`config.mk`:
```
export PLATFORM = asap7
export DESIGN_NAME = sif_bfly_pair_issuer
export DESIGN_NICKNAME = d
export VERILOG_FILES = /design/src/rtl/sif_bfly_pkg.sv /design/src/rtl/sif_bfly_pair_buf.sv /design/src/rtl/sif_bfly_pair_issuer.sv
export SDC_FILE = /design/constraint.sdc
export NUM_CORES = 1
export LEC_CHECK = 0
export BUFFER_PORTS_ARGS = -buffer_cell BUFx2_ASAP7_75t_R
export CAP_MARGIN = 20
export CORE_MARGIN = 0.5
export CORE_UTILIZATION = 59
export CORNER = WC
export DETAILED_ROUTE_END_ITERATION = 6
export GPL_ROUTABILITY_DRIVEN = 0
export PLACE_DENSITY = 0.9
export SYNTH_ARGS = -nofsm -noshare
export SYNTH_HDL_FRONTEND = slang
export SYNTH_SLANG_ARGS = --single-unit
```
`constraint.sdc`:
```
# times in ps, capacitances in fF
create_clock -name clk -period 484 [get_ports clk]
set_input_delay 0 -clock clk [delete_from_list [all_inputs] [get_ports clk]]
set_output_delay 0 -clock clk [all_outputs]
set_load 0.5 [all_outputs]
```
`src/rtl/sif_bfly_pkg.sv`:
```
// Shared types for the butterfly pair issuer: FSM states, sample layout, index-width helper.
// No latency or backpressure of its own; pure declarations.
package sif_bfly_pkg;

    typedef enum logic {
        FILL = 1'b0,
        PAIR = 1'b1
    } state_e;

    localparam int DEF_WIDTH = 16;

    typedef struct packed {
        logic [DEF_WIDTH-1:0] re;
        logic [DEF_WIDTH-1:0] im;
    } cplx_t;

    // A buffer of depth 1 still needs a 1-bit index.
    function automatic int addr_w(input int stride);
        return (stride > 1) ? $clog2(stride) : 1;
    endfunction

endpackage

```
`src/rtl/sif_bfly_pair_buf.sv`:
```
// First-half sample store: synchronous write, combinational read at the pairing index.
// Zero read latency; no backpressure (writes only when the FSM accepts a sample).
module sif_bfly_pair_buf
    import sif_bfly_pkg::*;
#(
    parameter int WIDTH  = 16,
    parameter int STRIDE = 4,
    parameter int ADDR_W = addr_w(STRIDE)
) (
    input  logic                 clk,
    input  logic                 wr_en_i,
    input  logic [ADDR_W-1:0]    wr_addr_i,
    input  logic [2*WIDTH-1:0]   wr_dat_i,
    input  logic [ADDR_W-1:0]    rd_addr_i,
    output logic [2*WIDTH-1:0]   rd_dat_o
);

    logic [2*WIDTH-1:0] mem_q [STRIDE];

    always_ff @(posedge clk) begin
        if (wr_en_i) begin
            mem_q[wr_addr_i] <= wr_dat_i;
        end
    end

    assign rd_dat_o = mem_q[rd_addr_i];

endmodule

```
`src/rtl/sif_bfly_pair_issuer.sv`:
```
// Issues butterfly pairs (x[i], x[i+STRIDE]) to an add/sub unit; 1 cycle from x[i+STRIDE] to A/B valid.
// A/B accepted jointly; X stalls in PAIR while a pair is held. SIF_BFLY_STALL_CNT_EN adds stall_cnt.
module sif_bfly_pair_issuer
    import sif_bfly_pkg::*;
#(
    parameter int WIDTH  = 16,
    parameter int STRIDE = 4
) (
    input  logic             clk,
    input  logic             rst,
    input  logic             X_vld,
    input  logic [WIDTH-1:0] X_real_dat,
    input  logic [WIDTH-1:0] X_img_dat,
    output logic             X_rdy,
    output logic             A_vld,
    output logic [WIDTH-1:0] A_real_dat,
    output logic [WIDTH-1:0] A_img_dat,
    input  logic             A_rdy,
    output logic             B_vld,
    output logic [WIDTH-1:0] B_real_dat,
    output logic [WIDTH-1:0] B_img_dat,
    input  logic             B_rdy,
    output logic             frame_done,
`ifdef SIF_BFLY_STALL_CNT_EN
    output logic [31:0]      stall_cnt,
`endif
    output logic             busy
);

    localparam int ADDR_W = addr_w(STRIDE);
    localparam logic [ADDR_W-1:0] LAST_IDX = ADDR_W'(STRIDE - 1);

    typedef struct packed {
        logic [WIDTH-1:0] re;
        logic [WIDTH-1:0] im;
    } smp_t;

    state_e            state_q, state_d;
    logic [ADDR_W-1:0] idx_q, idx_d;
    logic              out_vld_q, out_vld_d;
    logic              out_last_q, out_last_d;
    logic              frame_done_q, frame_done_d;
    smp_t              a_q, a_d;
    smp_t              b_q, b_d;
    smp_t              x_smp;
    logic [2*WIDTH-1:0] buf_rd_dat;
    logic              buf_we;
    logic              x_rdy_c;
    logic              fire;
    logic              load;

    assign x_smp = '{re: X_real_dat, im: X_img_dat};
    assign fire  = out_vld_q & A_rdy & B_rdy;

    sif_bfly_pair_buf #(
        .WIDTH  (WIDTH),
        .STRIDE (STRIDE),
        .ADDR_W (ADDR_W)
    ) u_buf (
        .clk       (clk),
        .wr_en_i   (buf_we),
        .wr_addr_i (idx_q),
        .wr_dat_i  (x_smp),
        .rd_addr_i (idx_q),
        .rd_dat_o  (buf_rd_dat)
    );

    always_comb begin
        state_d    = state_q;
        idx_d      = idx_q;
        out_last_d = out_last_q;
        a_d        = a_q;
        b_d        = b_q;
        buf_we     = 1'b0;
        load       = 1'b0;
        x_rdy_c    = 1'b1;
        unique case (state_q)
            FILL: begin
                if (X_vld) begin
                    buf_we = 1'b1;
                    if (idx_q == LAST_IDX) begin
                        idx_d   = '0;
                        state_d = PAIR;
                    end else begin
                        idx_d = idx_q + ADDR_W'(1);
                    end
                end
            end
            PAIR: begin
                // The output register may be refilled in the same cycle it drains.
                x_rdy_c = !out_vld_q | fire;
                if (X_vld && x_rdy_c) begin
                    load       = 1'b1;
                    a_d        = smp_t'(buf_rd_dat);
                    b_d        = x_smp;
                    out_last_d = (idx_q == LAST_IDX);
                    if (idx_q == LAST_IDX) begin
                        idx_d   = '0;
                        state_d = FILL;
                    end else begin
                        idx_d = idx_q + ADDR_W'(1);
                    end
                end
            end
            default: begin
                state_d = FILL;
            end
        endcase

        if (load) begin
            out_vld_d = 1'b1;
        end else if (fire) begin
            out_vld_d = 1'b0;
        end else begin
            out_vld_d = out_vld_q;
        end
        frame_done_d = fire & out_last_q;
    end

    always_ff @(posedge clk) begin
        if (rst) begin
            state_q      <= FILL;
            idx_q        <= '0;
            out_vld_q    <= 1'b0;
            out_last_q   <= 1'b0;
            frame_done_q <= 1'b0;
            a_q          <= '0;
            b_q          <= '0;
        end else begin
            state_q      <= state_d;
            idx_q        <= idx_d;
            out_vld_q    <= out_vld_d;
            out_last_q   <= out_last_d;
            frame_done_q <= frame_done_d;
            a_q          <= a_d;
            b_q          <= b_d;
        end
    end

`ifdef SIF_BFLY_STALL_CNT_EN
    logic [31:0] stall_cnt_q;

    always_ff @(posedge clk) begin
        if (rst) begin
            stall_cnt_q <= '0;
        end else if (out_vld_q && !(A_rdy && B_rdy) && (stall_cnt_q != 32'hFFFF_FFFF)) begin
            stall_cnt_q <= stall_cnt_q + 32'd1;
        end
    end

    assign stall_cnt = stall_cnt_q;
`endif

    assign X_rdy      = x_rdy_c;
    assign A_vld      = out_vld_q;
    assign B_vld      = out_vld_q;
    assign A_real_dat = a_q.re;
    assign A_img_dat  = a_q.im;
    assign B_real_dat = b_q.re;
    assign B_img_dat  = b_q.im;
    assign frame_done = frame_done_q;
    assign busy       = (state_q == PAIR) | out_vld_q;

endmodule

```
# After elaboration in Yosys (flattened, before gate mapping)
# Memories as Yosys holds them, arrays and structs flattened. A register that Yosys moved wholly into a read port is not among the register bits.
# Index checks and enable logic that the tools add are counted.
# classes
n_addsub	1
reduce_logical	5
n_mux	18
bitwise_logic	6
n_eq_ne	3
# ops
operator	count
$mux 1	13
$mux 2	3
$pmux 2 s2	1
$reduce_and 2->1	2
$and 1x1->1	3
$add 2x1->2 const B	1
$eq 2x2->1 const B	1
$ne 2x1->1 const B	1
$ne 2x2->1 const B	1
$or 1x1->1	2
$pmux 1 s2	1
$reduce_bool 2->1	1
$logic_and 1x1->1	1
$logic_not 1->1	1
$not 1->1	1
# totals
mem_count	1
reg_bits	38
input_bits	37
out_inout_bits	69
word_cells	41
ramBits	128
# mem_list
name	depth	width	read_ports	rd_clocked_by_memory_dff	wr	line_no	text
u_buf.mem_q	4	32	1	1	1	sif_bfly_pair_buf.sv:18	logic [2*WIDTH-1:0] mem_q [STRIDE];

# Depth between registers and ports, before layout
# Gate-level depths: netlist of the first run.
# depth
word_depth	7
ltp_mapped	8

# Modules after synthesis
# From an unflattened synthesis of the first run, not the netlist that was laid out.
# unflattened
cells_unflattened	1103
hier_area_um2	139.312
# modules_own_cells
mod	instances	cells_per_inst	area_each_um2
sif_bfly_pair_buf	1	713	88.063
sif_bfly_pair_issuer	1	390	51.249

# Worst setup path after synthesis of the first run
# No wires, ideal clock.
# synth_path
path_kind	reg-to-reg
startpoint	register, netlist name idx_q[1]
endpoint	register a_q, in the netlist A_real_dat[10]
path_slack_ps	119.2
stages_incl_launch_ff	8
setup_time_ps	7.9
required_time_ps	476.1
n_path_buf	4
t_arrival_ps	356.9
path_cell_list	DFFHQNx1 > BUFx12f > BUFx12f > BUFx12f > OA211x2 > OR3x1 > OA211x2 > BUFx6f
# synth_rtl
item	line_no	text
end signal: assignment	sif_bfly_pair_issuer.sv:127	a_q <= '0;
end signal: assignment	sif_bfly_pair_issuer.sv:135	a_q <= a_d;
end: declaration	sif_bfly_pair_issuer.sv:43	smp_t a_q, a_d;

# Final worst setup path of the first run
# layout_path
startpoint	register idx_q[0]
endpoint	memory u_buf.mem_q[1][17] (netlist name)
# layout_rtl
item	line_no	text
start: declaration	sif_bfly_pair_issuer.sv:39	logic [ADDR_W-1:0] idx_q, idx_d;
start signal: assignment	sif_bfly_pair_issuer.sv:131	idx_q <= idx_d;
end: declaration	sif_bfly_pair_buf.sv:18	
# Straight into the memory's write port.

==> results of run 1 <==
[Yosys cell counts (all sizes together)]
library cell and number:
DFFHQN 198, BUF 140, INV 135, OA211 129, AO21 94, NAND2 94
OA21 49, OR2 45, NOR2 42, OR3 34, AND3 24, AND2 23
AOI21 2, AND4 1, AND5 1, NAND3 1, XNOR2 1
[cells in the final DEF (no fill, tap or decap), types with 3 or more instances in the layout]
| cell | n |
|---|---|
| AND2x2_ASAP7_75t_R | 23 |
| AND3x1_ASAP7_75t_R | 23 |
| AO21x1_ASAP7_75t_R | 93 |
| BUFx10_ASAP7_75t_R | 17 |
| BUFx2_ASAP7_75t_R | 296 |
| BUFx3_ASAP7_75t_R | 6 |
| BUFx6f_ASAP7_75t_R | 8 |
| DFFHQNx1_ASAP7_75t_R | 196 |
| INVx1_ASAP7_75t_R | 131 |
| INVx2_ASAP7_75t_R | 3 |
| INVx5_ASAP7_75t_R | 3 |
| INVx6_ASAP7_75t_R | 3 |
| NAND2x1_ASAP7_75t_R | 94 |
| NOR2x1_ASAP7_75t_R | 42 |
| OA211x2_ASAP7_75t_R | 129 |
| OA21x2_ASAP7_75t_R | 49 |
| OR2x2_ASAP7_75t_R | 45 |
| OR3x1_ASAP7_75t_R | 34 |
[state kept, by name, indices dropped and copies added, names as in the netlist]
name	flops
A_real_dat	16
frame_done	1
out_last_q	1
A_img_dat	16
B_real_dat	16
idx_q	2
u_buf.mem_q	128
state_q	1
B_img_dat	16
A_vld	1
[per-stage QoR]
stage	std cells	total power (uW)	area, um^2
5_1_grt	1326	1120	149
3_3_place_gp	1117	763	130
3_5_place_dp	1117	767	130
6_report	1326	1090	149
4_1_cts	1324	1090	149
2_1_floorplan	1013	750	131
[power by group through the flow]
stage	registers, uW	clock network [uW]	logic, uW
final	546	305	242
after global routing	550	317	255
after CTS	547	305	238
after detailed placement	560	0	207
after global placement	559	0	204
after floorplan	555	0	194
[repair_timing]
item                      CTS  global route
hold buffers              175             2
resized for setup           0             0
hold endpoints to repair  170             3
setup buffers               0             0
[layer usage]
layer / vias up / share of wire (%) / track usage, %
M3: 619 / 52 / 25.9
M6: 0 / 0 / 0
M2: 4957 / 36 / 28.1
M1: 3621 / - / -
M7: - / 0 / 0
M5: 0 / 2.0 / 2.43
M4: 86 / 10 / 3.20
[kinds of logic (layout without fill, tap and decap cells)]
group / after synthesis / in the layout / synth area share [%]
flops: 198 / 198 / 44.1
xor+xnor: 1 / 1 / 0.123
compound gates: 274 / 274 / 21.8
simple gates: 265 / 265 / 17.9
buf+inv: 275 / 478 / 16.1
[worst min path at each step]
| stage | slack, ps | end | depth (start not counted) | start |
|---|---|---|---|---|
| floorplan | -9 | A_vld | 1 | rst |
| global placement | 31 | out_last_q | 2 | rst |
| detailed placement | 30 | out_last_q | 2 | rst |
| CTS | 0.9 | u_buf.mem_q[2][21] | 5 | X_real_dat[5] |
| global route | 1 | A_vld | 6 | B_rdy |
| finish | 5 | A_vld | 6 | B_rdy |
[worst max-delay path, delay by kind of cell (launching register included)]
family          cells  cell delay, ps
buf+inv             3             182
compound gates      1              40
flops               1             117
simple gates        2             114
[final cells by class]
class | count | area (um^2) | share of cell area (%)
Tap cell | 110 | 3.21 | 2.16
Clock buffer | 21 | 4.20 | 2.82
Clock inverter | 11 | 2.07 | 1.39
Timing Repair Buffer | 311 | 23.4 | 15.7
Inverter | 135 | 5.98 | 4.02
Multi-Input combinational cell | 540 | 52.1 | 35.0
Sequential cell | 198 | 57.8 | 38.8
==> reports/results.txt, run 1 <==
For the share of the core filled with cells, the log shows 67.5%. The flow ran to the end, and the final reports show no timing, DRC or antenna violations. CTS built an H-tree with a depth of 4. The critical path is of the register to register type. On the final layout, the worst clock skew is 12.2 ps.

The die width came out at 15.9 um. For this run, the slowest stage of the critical path takes 117 ps. Setup violations remaining at the end of the flow were counted as 0. The arrival time of data at the critical path endpoint was 588 ps. The worst hold path belongs to the class input port to register. TritonCTS built the clock tree. The wire length on M3 was 1.28 mm. The tools report the endpoint of the most critical register-to-register path as u_buf.mem_q[1][17].

The per-cell via count in the routed design was 7.00. The analysis attributes to cell leakage a power of 1.92 uW. The count of final max-slew check failures came out at 0. Summed over all nets, the switching power comes to 289 uW. After detailed routing, the number of remaining DRC violations is 0. Combinational logic burns 22.1% of the power. The biggest fanout along the worst timing path came out at 35. Among the stages of the critical path, the cell type that occurs most often is BUFx2_ASAP7_75t_R. Clock latency on the worst-skew pair, taken at its later pin, is 130 ps. The run gives 4.71 ps as the final hold slack. Net switching fraction of the power: 26.4%.

The floorplan step defined a die boundary enclosing 253 um^2. The detail route stage leaves a number of antenna-violating nets equal to 0. By area the synthesized netlist is led by DFFHQNx1_ASAP7_75t_R, OA211x2_ASAP7_75t_R, NAND2x1_ASAP7_75t_R. Counting I/O delays and the setup requirement, the final critical path takes 467 ps. After layout, the worst setup slack is 17.0 ps. Dividing the detail-routed wire length by the instance count gives 1.87 um. The share of total power dissipated in the clock network is 27.9%. The internal power of the cells totals 803 uW. The number of endpoints with negative hold slack in the final report was 0.

The HPWL after detailed placement is 1.44 mm, and the number of top-level design ports is 106. The run gives 50.0% as the sequential share of power. The startpoint of the worst register-to-register path was idx_q[0].

Wire length of the first global-routing pass: 4.00 mm. The count of warnings emitted by yosys was 1; the top achievable clock speed was 2140 MHz. In this run the cell area of the synthesized design comes to 131 um^2.

For the minimum setup slack after placement, the log shows 58.5 ps. The tool flagged a number of max-cap violations equal to 0. Once the floorplan was initialized, standard cells occupied 59.4% of the core.

The register area share after synthesis was 44.1%. In this run the tool buffered the top-level ports with 105 buffer cells. The detailed router placed 9283 vias in this run. Count of cell types in the netlist: 25. The worst setup path is captured at a register. The logic depth of the worst register-to-register path works out to 6. The type of element launching the critical path was a register. The critical path starts at idx_q[0]. After filler insertion, the fill cell instance count of the layout stands at 980. The synthesized design devotes to its leading area cell type 44.1% of total area. Setup repair after global routing left no endpoint under its margin.

After clock tree synthesis, the clock-pin slew on the worst setup and hold paths is 27 ps. The power density normalized to cell area was 7350 nW/um^2. For flop-to-flop paths, the worst setup slack is 17 ps. Synthesis produced 1013 cells. The detailed router finished its first iteration with 231 violations.

For the deepest clock path buffer count, the log shows 2. The average instance in the mapped netlist occupies 0.129 um^2. Global routing finished with a remaining overflow of 0.

The number of buffers created by CTS was 17. On the critical path, the stage with the largest delay is an instance of DFFHQNx2_ASAP7_75t_R. For the worst setup path, the data required time is 605 ps.

The die is 15.9 um tall. The tree is rooted in a BUFx4_ASAP7_75t_R. Summed over all failing endpoints, the final setup total negative slack is 0 ps.

In this run the standard cell core region covers 221 um^2. The portion of the clock cycle consumed by the worst path in the final layout is 96.5%, and the first-pass detailed-route iteration total is 4. Synthesis produced a netlist with a net count of 1050. Via count of the first global-routing pass: 8437.

Traced cell by cell, the critical path runs through INVx3 > AND4x2 > BUFx2 > NOR2x1 > AO21x1 > BUFx2. The repair_antennas step left the layout with diodes totalling 0. In the final layout, the share of cells above drive strength 1 is 49.3%. The largest area contributor in the synthesized netlist is DFFHQNx1_ASAP7_75t_R. The maximum number of pins on one net before global-route repair is 66, and the total detailed-routing wirelength is 2.47 mm.

The area growth from synthesis to layout is 13.7%. The aggregate global-route resource usage was 12.3%. The run gives 198 as the TritonCTS sink count. The worst pin sits at a relative slew slack of 53.4%. The slew at the pin closest to its max-slew limit is 149 ps. The termination of the worst setup path is u_buf.mem_q[1][17]. The number of synthesized register bits is 198, and the peak supply drop is 0.00288 V.

After detailed routing, the M4 layer carries 256 um of wire. The detailed router put a total of 889 um of wire on M2. The total number of nets in the final design came out at 1240.

The total number of placement rows came out at 55.
Note: power is estimated with default switching activity, not from simulation.
==> inputs of run 2 (changes only) <==
ABC_AREA = 1   (was unset)
CORE_UTILIZATION = 60   (was 59)
PLACE_DENSITY = 0.91   (was 0.9)
SETUP_SLACK_MARGIN = 2.0   (was unset)
==> run 2 against run 1 <==
Fmax rose by 2.1%. Critical path depth rose by 1. Clock-buffer cell count rose by 4. Non-clock buffer count fell by 3. Via count rose by 1.6%. Critical endpoint is now B_real_dat[10]. Combinational power barely moved. Global-route usage fell by 0.098 points. Clock power barely moved. Area after synthesis rose by 5.3%. First-iteration DRC count fell by 37%. Final area rose by 8.7%. Synthesized cell count rose by 3.4%. Critical path type unchanged.
==> reports/results.txt, run 2 <==
The first-pass detailed-route iteration total is 3 (-1), and the normalized max-slew margin is 20.5% (-33 points). The total number of placement rows came out at 55 (unchanged). The fraction of synthesized cell area taken by the top area cell type is 41.9% (-2.2 points), and the HPWL after detailed placement is 1.56 mm (+8.1%).

Traced cell by cell, the critical path runs through AOI21x1 > NOR3x1 > BUFx6f > NAND2x1 > BUFx2 > AOI21x1 > BUFx2. For the number of buffers inserted by hold repair at cts, the log shows 168 (-4.0%). The most common cell after layout, fill and taps aside is BUFx2_ASAP7_75t_R.

The run gives 1 (unchanged) as the count of warnings emitted by yosys. The tools report the proportion of power drawn by the clock network as 27.4% (-0.5 points). The count of fill cells added during filler insertion is 1026 (+4.7%), and the count of cell types in the netlist is 22 (-12%). The detailed-route wire length per cell was 1.76 um (-5.7%). The root buffer cell chosen for the clock tree is BUFx4_ASAP7_75t_R. The most common flop cell mapped by yosys was DFFHQNx1_ASAP7_75t_R. Category of the worst setup path capture point: a register. The flip-flop count of the largest register after layout works out to 128 (unchanged). The mean area per synthesized cell is 0.132 um^2 (+1.8%). The post-place instance area was 144 um^2 (+11%).

Top achievable clock speed: 2190 MHz (+2.1%). Setup repair after global routing left no endpoint under its margin. The area growth from synthesis to layout was 17.4%; the wire length of the first global-routing pass was 4.17 mm (+4.3%). The slew at the pin closest to its max-slew limit came out at 254 ps (+105 ps). For the clock latency at the later pin of the worst-skew pair, the log shows 125 ps (-4 ps). The cell type of the slowest stage on the worst timing path is DFFHQNx1_ASAP7_75t_R. The tools report the total number of nets in the final design as 1337 (+7.8%). The total negative slack for setup checks was 0 ps (unchanged). For the number of buffers created by CTS, the log shows 17 (unchanged).

The net switching fraction of the power is 28.2% (+1.8 points), and the biggest fanout along the worst timing path is 66 (+89%). The shortest period the worst path allows was 458 ps (-9.45 ps); the post-CTS clock slew at the launch and capture registers of the worst setup and hold paths was 26 ps (about the same). The tools report the net count after synthesis as 1084 (+3.2%). The start-to-end type of the worst setup path was register to register. The number of failing setup endpoints in the final timing report is 0 (unchanged).

Yosys instantiated no cell more often than NOR2x1_ASAP7_75t_R. The die width was 16.2 um (+1.6%); the deepest clock path buffer count was 2 (unchanged). TritonCTS built the clock tree. The type of element launching the critical path was a register.

The maximum number of pins on one net before global-route repair was 67 (+1.5%). The core area is 224 um^2 (+1.5%), and the design area is 162 um^2 (+8.7%). The number of placed instances with taps included came out at 1216 (+8.9%). The number of synthesized register bits was 198 (unchanged); the via count of the first global-routing pass was 9041 (+7.2%).

The logs give 1423 (+7.3%) for the non-filler instance count after layout and 61.6% (+2.2 points) for the initial standard-cell utilization of the core. The final worst clock skew is 8.14 ps (-4.08 ps). The share of flip-flops with an asynchronous set or reset after synthesis is 0% (unchanged). Total detailed-routing wirelength: 2.50 mm (+1.2%). The register area share after synthesis is 41.9% (-2.2 points), and the power density normalized to cell area is 6890 nW/um^2 (-6.3%). By area the synthesized netlist is led by DFFHQNx1_ASAP7_75t_R, OAI21x1_ASAP7_75t_R, NOR2x1_ASAP7_75t_R.

The H-tree depth reported by CTS is 4 (unchanged). The remaining antenna violation count came out at 0 (unchanged). Sorting the synthesized cells by how often they occur yields NOR2x1_ASAP7_75t_R, DFFHQNx1_ASAP7_75t_R, OAI21x1_ASAP7_75t_R. The number of max-cap violations was 0 (unchanged); the via count of the routed design was 9436 (+1.6%). The internal cell power is 798 uW (-0.58%), and the leakage component of the power is 1.94 uW (+1.3%).

The largest area contributor in the synthesized netlist is DFFHQNx1_ASAP7_75t_R. The data required time of the worst path is 601 ps (-4 ps), and the final hold slack is 4.64 ps (-0.0667 ps). The logs give 26.4 ps (+9.45 ps) for the final worst-path setup slack and 0 (unchanged) for the remaining global-route overflow. For the number of endpoints with negative hold slack in the final report, the log shows 0 (unchanged). TritonCTS sink count: 198 (unchanged). The peak supply drop came out at 0.00273 V (-5.3%). For the count of inserted antenna diode cells, the log shows 0 (unchanged). Number of design rule violations left after detail routing: 0 (unchanged). Portion of the clock cycle consumed by the worst path in the final layout: 94.5% (-2.0 points).

The number of I/O port buffers came out at 105 (unchanged). The logs give 138 um^2 (+5.3%) for the summed instance area of the synthesized netlist and 314 uW (+9.0%) for the total net switching power. The number of standard cells after synthesis is 1047 (+3.4%), and the delay of the slowest cell on the worst path is 103 ps (-14 ps). The minimum setup slack after placement is 79.3 ps (+20.7 ps).

Sum of buffers and inverters on the critical path: 3 (unchanged). The die area is 261 um^2 (+3.3%), and the share of power burned in combinational logic is 21.8% (-0.3 points). Class of the tightest hold or removal check: input port to register. The number of gates given a new drive strength after cts is 0 (unchanged), and the fraction of final layout cells sized beyond drive strength 1 is 29.4% (-20 points). Post-CTS setup-driven buffer insertion count: 0 (unchanged). The cell family contributing the most delay on the critical path was buffers and inverters. The run finished with clean final reports.

The per-cell via count in the routed design was 6.63 (-5.3%); the aggregate global-route resource usage was 12.2% (-0.098 points). The arrival time of data at the critical path endpoint is 575 ps (-13 ps). The count of final max-slew check failures was 0 (unchanged).

The library cells used most frequently in the layout, excluding fill and tap cells, are BUFx2_ASAP7_75t_R, NOR2x1_ASAP7_75t_R, OAI21x1_ASAP7_75t_R, DFFHQNx1_ASAP7_75t_R, NAND2x1_ASAP7_75t_R. Sequential share of power: 50.8% (+0.8 points). The number of design-rule violations left by the first detailed-router iteration is 145 (-37%). The die span in y works out to 16.2 um (+1.6%). The register with the most flip-flops in the final layout is u_buf.mem_q.

The number of top-level design ports is 106 (unchanged).
## run 2: worst min-delay path, stage by stage
cell and delay (ps):
BUFx2_ASAP7_75t_R 23, BUFx2_ASAP7_75t_R 27, BUFx2_ASAP7_75t_R 27, BUFx2_ASAP7_75t_R 37
NAND2x1_ASAP7_75t_R 24, OAI21x1_ASAP7_75t_R 13
## run 2: kinds of logic (layout without fill, tap and decap cells)
kind of cell	count (synthesis)	after routing	synth area share (%)
flops	198	198	41.9
buf+inv	151	417	8.37
compound gates	298	298	24.2
simple gates	400	400	25.6
## run 2: final timing paths
path / from / to / slack [ps] / cells after the start
setup / recovery: A_vld / B_real_dat[10] / 26 / 7
setup reg to reg: A_vld / B_real_dat[10] / 26 / 7
hold reg to reg: u_buf.mem_q[1][12] / u_buf.mem_q[1][12] / 77 / 1
hold / removal: X_img_dat[7] / u_buf.mem_q[2][7] / 5 / 6
## run 2: layout make-up
cell class / count / area [um^2] / area share (%)
Clock buffer: 25 / 4.86 / 3.00
Clock inverter: 7 / 0.671 / 0.414
Inverter: 77 / 3.53 / 2.18
Multi-Input combinational cell: 698 / 68.5 / 42.4
Sequential cell: 198 / 57.8 / 35.7
Tap cell: 110 / 3.21 / 1.98
Timing Repair Buffer: 308 / 23.2 / 14.3
## run 2: metal layers
layer / track usage, % / up-vias / share of wire (%) / routed length [um]
M5: 2.73 / 0 / 2.0 / 51
M6: 0 / 0 / 0 / 0
M3: 26.1 / 482 / 52 / 1310
M4: 2.48 / 70 / 10 / 250
M2: 27.8 / 5073 / 35 / 886
M7: 0 / - / 0 / 0
M1: - / 3811 / - / -
## run 2: power by group through the flow
stage                     combinational (uW)  sequential [uW]  clock (uW)
after floorplan                          186              572           0
final                                    242              566         306
after global routing                     256              571         318
after CTS                                240              566         307
after global placement                   202              578           0
after detailed placement                 206              579           0
## run 2: through the flow
stage	power, uW	utilization, %
floorplan	758	-
global placement	780	64.2
detailed placement	785	64.2
CTS	1110	72.1
global route	1140	72.3
finish	1110	72.3
==> inputs of run 3 (changes only) <==
MAX_ROUTING_LAYER = M5   (was unset)
clock period = 550 ps   (was 484 ps; I/O delays follow)
==> run 3 against run 2 <==
Flip-flop and latch count is the same. Highest routed layer unchanged. Global-route usage grew 3.2 points. Non-clock buffer count shrank 14. Register-to-register slack gained 35 ps. Worst setup slack gained 35 ps. Clock-buffer cell count grew 1. Final cell count shrank 0.98%. Sequential power shrank 12%. Critical endpoint is now u_buf.mem_q[1][14]. Hold slack lost 0.92 ps. Core utilization shrank 0.40 points.
==> reports/results.txt, run 3 (synthesis results as in run 2) <==
The TritonCTS sink count was 198 (unchanged); the flip-flop count of the largest register after layout was 128 (unchanged). The total negative slack for setup checks was 0 ps (unchanged). The largest individual stage delay along the critical path comes from the cell DFFHQNx3_ASAP7_75t_R.

The logs give 0 (unchanged) for the number of failing setup endpoints in the final timing report and 0 (unchanged) for the number of gates given a new drive strength after cts. Number of top-level design ports: 106 (unchanged). The logs give 61.6% (unchanged) for the initial standard-cell utilization of the core and 9316 (-1.3%) for the via count of the routed design. In the layout the commonest cells are BUFx2_ASAP7_75t_R, NOR2x1_ASAP7_75t_R, OAI21x1_ASAP7_75t_R, DFFHQNx1_ASAP7_75t_R, NAND2x1_ASAP7_75t_R.

TritonCTS built the clock tree. From synthesis to final layout, the design area changed by 16.8%. The HPWL after detailed placement was 1.51 mm (-3.0%); the delay of the slowest cell on the worst path was 138 ps (+35 ps).

The most common cell after layout, fill and taps aside was BUFx2_ASAP7_75t_R. The die width came out at 16.2 um (unchanged). The run finished with clean final reports.

The non-filler instance count after layout came out at 1409 (-0.98%). The power density normalized to cell area was 6170 nW/um^2 (-10%); the portion of the clock cycle consumed by the worst path in the final layout was 88.9% (-5.6 points). Setup repair after global routing left no endpoint under its margin. For the area of combinational cells with multiple inputs, the log shows 68.5 um^2 (unchanged). The normalized max-slew margin was 22.3% (+1.8 points); the count of final max-slew check failures was 0 (unchanged).

The most numerous cell type found on the critical path is BUFx2_ASAP7_75t_R. The startpoint identified for the worst register-to-register timing path is idx_q[0]. The post-CTS clock slew at the launch and capture registers of the worst setup and hold paths is 26 ps (about the same). Start-to-end type of the worst setup path: register to register. The fraction of final layout cells sized beyond drive strength 1 works out to 28.6% (-0.76 points). The register with the most flip-flops is u_buf.mem_q. The logs give 261 um^2 (unchanged) for the die area and 0 (unchanged) for the remaining global-route overflow.

The tree is rooted in a BUFx4_ASAP7_75t_R. The start point of the critical path is idx_q[0]. The biggest fanout along the worst timing path was 48 (-27%); the maximum number of pins on one net before global-route repair was 67 (unchanged). The total number of nets in the final design was 1323 (-1.0%); the deepest clock path buffer count was 2 (unchanged). The number of placed instances with taps included is 1209 (-0.58%), and the shortest period the worst path allows is 489 ps (+31.3 ps).

The tools report the count of inserted antenna diode cells as 0 (unchanged). Number of max-cap violations: 0 (unchanged). The run gives 0 (unchanged) as the number of endpoints with negative hold slack in the final report. The tools report the post-CTS setup-driven buffer insertion count as 0 (unchanged).

The design area was 161 um^2 (-0.55%); the total number of placement rows was 55 (unchanged). The logs give 17 (unchanged) for the number of buffers created by CTS and 0.00284 V (+3.9%) for the peak supply drop. The final worst clock skew was 8.21 ps (+0.0702 ps). The wire length of the first global-routing pass was 4.06 mm (-2.7%). The slew at the pin closest to its max-slew limit came out at 249 ps (-5.75 ps). Aggregate global-route resource usage: 15.4% (+3.2 points). The run gives 143 um^2 (-0.48%) as the post-place instance area. The run gives 1.92 uW (-1.3%) as the leakage component of the power.

The via count of the first global-routing pass came out at 8864 (-2.0%). The count of fill cells added during filler insertion was 1050 (+2.3%). The worst min-delay path startpoint is X_real_dat[9]. The detailed-route wire length per cell works out to 1.77 um (+0.47%). The min-delay analysis places its worst path in the category input port to register. The critical path goes through INVx5 > AND3x1 > BUFx5 > NAND2x1 > BUFx2 > OAI21x1 > BUFx2. Top achievable clock speed: 2050 MHz (-6.4%). The total detailed-routing wirelength was 2.49 mm (-0.52%); the data required time of the worst path was 653 ps (+52 ps). The storage element area is 57.8 um^2 (unchanged), and the die span in y is 16.2 um (unchanged).

The arrival time of data at the critical path endpoint was 592 ps (+17 ps). The tools report the number of design rule violations left after detail routing as 0 (unchanged). The tools report the H-tree depth reported by CTS as 4 (unchanged).

The first-pass detailed-route iteration total is 3 (unchanged). The per-cell via count in the routed design works out to 6.61 (-0.29%). Number of design-rule violations left by the first detailed-router iteration: 154 (+6.2%). The number of buffers inserted by hold repair at cts came out at 162 (-3.6%). The category of the worst setup path capture point is a register. The number of I/O port buffers works out to 105 (unchanged). STA classifies the critical path startpoint as a register. The tools report the core area as 224 um^2 (unchanged). The clock latency at the later pin of the worst-skew pair came out at 125 ps (about the same). The run gives 0 (unchanged) as the remaining antenna violation count.
run 3: area by class of cell:
cell class	count	share of cell area, %
tap	110	1.99
multi-input combinational	698	42.6
inverter	77	2.19
timing repair buffer	294	13.7
clock inverter	6	0.362
sequential	198	35.9
clock buffer	26	3.26
run 3: metal layers:
metal  routed length, um  GRT usage [%]
M2                   928           26.9
M3                  1310           25.4
M4                   200           2.39
M5                    51           2.79
M6                     0              -
M7                     0              -
run 3: final timing paths:
check                       endpoint  slack, ps  depth (start not counted)
hold / removal    u_buf.mem_q[2][25]          4                          6
setup / recovery  u_buf.mem_q[1][14]         61                          7
setup reg to reg  u_buf.mem_q[1][14]         61                          7
hold reg to reg   u_buf.mem_q[1][11]         78                          1
run 3: power by group:
part,switching (uW),total (uW),internal (uW)
clock,122,282,160
sequential,54.2,498,444
combinational,101,213,111
total,277,993,714
run 3: per-stage QoR:
step           worst slack (ps)  total power [uW]  util (%)  hold WS (ps)
2_1_floorplan               213               667         -          10.9
3_3_place_gp                128               686      63.9          48.6
3_5_place_dp                118               690      63.9          49.0
4_1_cts                    60.9               993      71.7         0.326
5_1_grt                    46.9              1020      71.9         0.306
6_report                   61.1               993      71.9          3.72
run 3: worst max-delay path: cells and delay by family, from the launching register on:
kind / cells / cell delay, ps
AOI/OAI and AO/OA: 1 / 11
buffers and inverters: 4 / 223
DFF: 1 / 138
and+or+nand+nor: 2 / 81
